$ cat config.mk
export PLATFORM = asap7
export DESIGN_NAME = vga_timing_gen
export DESIGN_NICKNAME = d
export VERILOG_FILES = /design/src/rtl/vga_timing_gen.sv
export SDC_FILE = /design/constraint.sdc
export NUM_CORES = 1
export LEC_CHECK = 0
export ABC_CLOCK_PERIOD_IN_PS = 1250
export BUFFER_PORTS_ARGS = -buffer_cell BUFx2_ASAP7_75t_R
export CAP_MARGIN = 20
export CORE_MARGIN = 1
export CORE_UTILIZATION = 35
export CORNER = WC
export CTS_CLUSTER_SIZE = 40
export DETAILED_ROUTE_END_ITERATION = 10
export GPL_TIMING_DRIVEN = 0
export PLACE_DENSITY = 0.57
export SYNTH_ARGS = -nofsm -noshare
export SYNTH_HDL_FRONTEND = slang
export SYNTH_SLANG_ARGS = --single-unit
$ cat constraint.sdc
# times in ps, capacitances in fF
create_clock -name vga_clk -period 1250 [get_ports vga_clk]
set_input_delay 250 -clock vga_clk [delete_from_list [all_inputs] [get_ports vga_clk]]
set_output_delay 250 -clock vga_clk [all_outputs]
set_load 0.5 [all_outputs]
$ cat src/rtl/vga_timing_gen.sv
// VGA raster timing generator.
// Free-running horizontal/vertical counters with sync, blank and start strobes.
// Every output is a flop. The strobes are decoded from the next-state counts, so
// each one describes the DrawX/DrawY pair that is registered on the same edge.
module vga_timing_gen #(
  parameter int unsigned H_ACTIVE = 640,
  parameter int unsigned H_FP     = 16,
  parameter int unsigned H_SYNC   = 96,
  parameter int unsigned H_BP     = 48,
  parameter int unsigned V_ACTIVE = 480,
  parameter int unsigned V_FP     = 10,
  parameter int unsigned V_SYNC   = 2,
  parameter int unsigned V_BP     = 33
) (
  input  logic        vga_clk,
  input  logic        reset,
  output logic [9:0]  DrawX,
  output logic [9:0]  DrawY,
  output logic        hs,
  output logic        vs,
  output logic        blank,
  output logic        line_start,
  output logic        frame_start,
  output logic [15:0] frame_count
);

  localparam int unsigned H_TOTAL = H_ACTIVE + H_FP + H_SYNC + H_BP;
  localparam int unsigned V_TOTAL = V_ACTIVE + V_FP + V_SYNC + V_BP;

  localparam logic [9:0] XMax    = 10'(H_TOTAL - 1);
  localparam logic [9:0] YMax    = 10'(V_TOTAL - 1);
  localparam logic [9:0] XActive = 10'(H_ACTIVE);
  localparam logic [9:0] YActive = 10'(V_ACTIVE);
  localparam logic [9:0] HsStart = 10'(H_ACTIVE + H_FP);
  localparam logic [9:0] HsEnd   = 10'(H_ACTIVE + H_FP + H_SYNC);
  localparam logic [9:0] VsStart = 10'(V_ACTIVE + V_FP);
  localparam logic [9:0] VsEnd   = 10'(V_ACTIVE + V_FP + V_SYNC);

  logic [9:0] x_d;
  logic [9:0] y_d;
  logic       x_wrap;
  logic       hs_d;
  logic       vs_d;
  logic       blank_d;
  logic       line_start_d;
  logic       frame_start_d;

  // Next counter values and the decode of the position they will present.
  always_comb begin
    x_wrap = (DrawX == XMax);
    x_d    = x_wrap ? 10'd0 : DrawX + 10'd1;
    y_d    = DrawY;
    if (x_wrap) begin
      y_d = (DrawY == YMax) ? 10'd0 : DrawY + 10'd1;
    end
    hs_d          = !((x_d >= HsStart) && (x_d < HsEnd));
    vs_d          = !((y_d >= VsStart) && (y_d < VsEnd));
    blank_d       = (x_d < XActive) && (y_d < YActive);
    line_start_d  = (x_d == 10'd0);
    frame_start_d = (x_d == 10'd0) && (y_d == 10'd0);
  end

  // Register counters and decoded outputs; reset parks at the last pixel of a
  // frame so the first counting edge lands on (0,0).
  always_ff @(posedge vga_clk) begin
    if (reset) begin
      DrawX       <= XMax;
      DrawY       <= YMax;
      hs          <= 1'b1;
      vs          <= 1'b1;
      blank       <= 1'b0;
      line_start  <= 1'b0;
      frame_start <= 1'b0;
      frame_count <= 16'd0;
    end else begin
      DrawX       <= x_d;
      DrawY       <= y_d;
      hs          <= hs_d;
      vs          <= vs_d;
      blank       <= blank_d;
      line_start  <= line_start_d;
      frame_start <= frame_start_d;
      frame_count <= frame_count + {15'd0, frame_start_d};
    end
  end

endmodule
### After elaboration in Yosys (flattened, before gate mapping)

Cells that the tools add are included.

| storage, ports and cells | value |
|---|---|
| input port bits | 2 |
| logic and storage cells | 30 |
| flip-flop bits (word level) | 41 |

| cells by class | value |
|---|---|
| add/subtract/negate cells | 3 |
| equal/unequal tests | 2 |
| reductions and logical operators | 8 |
| mux-type cells | 3 |
| order comparisons | 6 |

Operators with widths:

| kind | number |
|---|---|
| $mux 10 | 3 |
| $add 10x1->10 const B | 2 |
| $eq 10x10->1 const B | 2 |
| $logic_not 10->1 | 2 |
| $lt 10x10->1 const B | 2 |
| $lt 10x9->1 const B | 2 |
| $add 16x1->16 | 1 |
| $ge 10x10->1 const B | 1 |
| $ge 10x9->1 const B | 1 |
| $logic_and 1x1->1 | 4 |
| $logic_not 1->1 | 2 |

### Longest topological paths before layout

| logic depth | value |
|---|---|
| depth after elaboration | 6 |
| depth in mapped cells | 10 |
| depth with buffers taken out | 7 |

### Least setup slack after synthesis

No wires, ideal clock.

| path | value |
|---|---|
| kind | reg-to-reg |
| from | register DrawX[4] |
| to | register frame_count[10] |
| stages on the path, launching flop included | 10 |
| slack | 639.5 ps |
| arrival time | 602.5 ps |
| cells stage by stage | DFFHQNx1 > OR5x2 > OR5x1 > BUFx6f > AOI22x1 > OAI21x1 > OR4x1 > OR4x1 > OA211x2 > BUFx6f |

| on the way | value |
|---|---|
| word-level cells in the longest chain between the ends | 5 |
| elaborated cells between the ends (all ways) | 8 |
| classes of those cells | 2 x add/sub; 1 x eq/ne; 2 x mux; 3 x reduce/logical |

Ends and longest elaborated chain:

| element | RTL line | source |
|---|---|---|
| start, declared | 17 | `output logic [9:0] DrawX,` |
| start signal, assigned | 67 | `DrawX <= XMax;` |
| $add 10x1->10 or $eq 10x10->1 (tied branches) | 51, 50 |  |
| $mux 10, on equally long branches | 51, 53 |  |
| $logic_not 10->1 | 60 | `frame_start_d = (x_d == 10'd0) && (y_d == 10'd0);` |
| $logic_and 1x1->1 (*) | 60 |  |
| $add 16x1->16 (*) | 83 | `frame_count <= frame_count + {15'd0, frame_start_d};` |
| end signal, assigned | 83 |  |
| end, declared | 24 | `output logic [15:0] frame_count` |

Mark *: on every way between the ends. The rest lies on a longest branch, timed or not.
A chain may end at the register's enable or synchronous reset.

### Final worst setup path

Ends and elaborated chain as after synthesis.

==> flow_summary.ini <==
[place]
post-place-ws_ps = 607.0
placed_area_um2 = 40.56
gp_routability_congestion = 0.5516
dp_hpwl_um = 584.4
io_buffers = 42

[die]
start_util_pct = 36.46
coreArea_um2 = 97.10
rows = 36
die_h_um = 12.06
ios = 43
fp.dieArea_um2 = 145.4
die_w_um = 12.06

[cells_and_area]
diodes = 0
fin_area_um2 = 41.19
area_growth_pct = 16.35
final_layout_size_suffix_gt1_share_pct = 35.94
num-nets-final = 346

[synth]
syn_area_per_cell_um2 = 0.1200
synthCells = 295
synth_cell_types = 38
synth_seq_area_share_pct = 33.77
synth_fp_nets = 297
synth_top_area_share_pct = 33.77
synth_async_sr_flop_share_pct = 0
synth_area_um2 = 35.40
synth_seq_cells = 41
synth_top_area_cell = DFFHQNx1
ys_warn_count = 1
synth_flop_cell = DFFHQNx1
synth_area_leaders = DFFHQNx1 (34%), INVx1 (6.3%), NOR2x1 (5.4%)

[detailed_routing]
wl_m3_um = 379
vias_per_cell = 6.717
drc = 0
route.m4.wl_um = 54
drt-total-wl_um = 786
drt_pass1_iterations = 3
postRouteAntennaNets = 0
drtIter0Drc = 42
wl_m2_um = 328
via_count = 2801
wire_per_inst_um = 1.885

[sta]
maxSlewViolCount = 0
hold_viol_final = 0
min_period_ps = 655.2
finalSetupViolCount = 0
worstMarginPinSlew_ps = 95.86
fin_tns_setup_ps = 0
fin_crit_sh_pct = 52.42
hold_slack_ps = 86.59
fmaxAchievable_mhz = 1526
fin_skew_ps = 10.27
rsz0062_at_grt = false
slew_headroom_pct = 70.04
post-route-worst-setup-slack_ps = 594.8

[setup_path]
worstPathRequired_ps = 1339
start_kind = flop
crit_family = simple AND/OR/NAND/NOR gates
path_max_fanout = 10
worstPathArrival_ps = 744
crit_buf_inv = 2
reg2reg_depth = 9
crit_slowest_cell = DFFHQNx1
reg2reg_from = DrawX[4]
rr_endpoint = frame_count[10]
slowest_delay_ps = 123
crit_chain = OR5x2 -> OR5x1 -> BUFx6f -> AOI22x1 -> OAI21x1 -> OR4x1 -> OR4x1 -> OA211x2 -> BUFx6f
crit_path_end_kind = flop
crit_type = reg2reg
regToRegSetupSlack_ps = 595

[grt]
grt_pass1_wl_um = 1251
grt_pass1_vias = 2652
grt_max_degree = 13
grt_util_all_layers_pct = 6.488
overflow = 0

[pwr]
p_per_area_nw_per_um2 = 1965
worst_ir_drop_vdd_uv = 541.5
p_leak_nw = 543.2
fin_total_pwr_mw = 0.08094

[clock_tree]
cts_made_buffers = 5
clkSinkCount = 41
ctsResizeCount = 0
cts_tree = built
cts.clk_slew.worst_paths_ps = 63
cts_hold_buf = 0
cts_max_level = 2
cts_buffer_depth = 2
clk_latency_ps = 84
postCtsSetupBuffers = 0
clockRootBuffer = BUFx2

[hold_path]
min_from = frame_count[9]
min_path_cells = 1
holdCritPathClass = reg2reg
holdPathEnd = frame_count[9]

[job]
drv_cap = 0

[outcome]
outcome = finished clean
## power breakdown
group | internal [mW] | switching, mW | leakage, nW | total [mW]
Sequential | 0.0333 | 0.00213 | 113 | 0.0355
Combinational | 0.0130 | 0.0164 | 422 | 0.0298
Clock | 0.00523 | 0.0104 | 8.60 | 0.0157
Total | 0.0515 | 0.0289 | 543 | 0.0809
## worst max-delay path by stage
stage                   from         endpoint  cells after the start
finish              DrawX[4]  frame_count[10]                      9
global placement    DrawX[4]  frame_count[10]                      9
detailed placement  DrawX[4]  frame_count[10]                      9
CTS                 DrawX[4]  frame_count[10]                      9
global route        DrawX[4]  frame_count[10]                      9
floorplan           DrawX[4]  frame_count[10]                      9
## cell usage after synthesis (2+ instances only)
cell type,number
AND4x1,10
OR4x2,2
OR4x1,14
OAI21x1,6
NAND2x1,13
INVx1,51
AND2x2,7
XNOR2x2,4
OA21x2,10
OR3x1,15
NOR2x1,22
DFFHQNx1,41
BUFx2,9
OA211x2,8
OA31x2,3
OR2x2,14
AND5x1,11
OR5x2,3
AOI21x1,5
OR5x1,3
AND3x1,11
AO21x1,14
BUFx6f,2
OA22x2,2
NOR3x1,2
## flip-flops by register name, indices dropped and copies added (netlist names)
name	count
hs	1
line_start	1
frame_start	1
blank	1
DrawX	10
DrawY	10
vs	1
frame_count	16
## metrics by stage
step | utilization, % | instances
after CTS | 42.42 | 417
after floorplan | - | 295
after detailed placement | 41.77 | 409
final | 42.42 | 417
after global placement | 41.77 | 409
after global routing | 42.42 | 417
## layout by cell type, fill, tap and decap left out, types with 4 or more instances in the layout
master / instances
AO21x1: 14
OAI21x1: 6
AND3x1: 11
AOI21x1: 5
NAND2x1: 13
AND4x1: 10
OR3x1: 15
OR2x2: 14
AND5x1: 11
NOR2x1: 22
BUFx2: 57
INVx1: 51
XNOR2x2: 4
OA211x2: 8
OR4x1: 14
AND2x2: 7
OA21x2: 10
DFFHQNx1: 41
## cells by family after synthesis
kind of cell,Yosys count,share of synthesized area [%]
simple gates,132,36.78
buf+inv,66,10.63
compound gates,52,17.01
flops,41,33.77
xor+xnor,4,1.812
## layout make-up
class | count | area (µm²)
fill | 526 | 55.91
multi-input combinational | 188 | 19.68
sequential | 41 | 11.96
timing repair buffer | 42 | 3.062
inverter | 51 | 2.231
tap | 72 | 2.100
buffer | 15 | 1.531
clock buffer | 7 | 0.5540
clock inverter | 1 | 0.07290
## routing by layer
metal	part of all wire, %	vias to the layer above	global-route usage [%]
M1	-	1124	-
M2	42	1516	14.87
M3	48	129	12.73
M4	6.9	32	2.009
M5	3.1	0	1.936
M6	0	0	0
M7	0	-	0
Power figures use the tool's default switching activity.
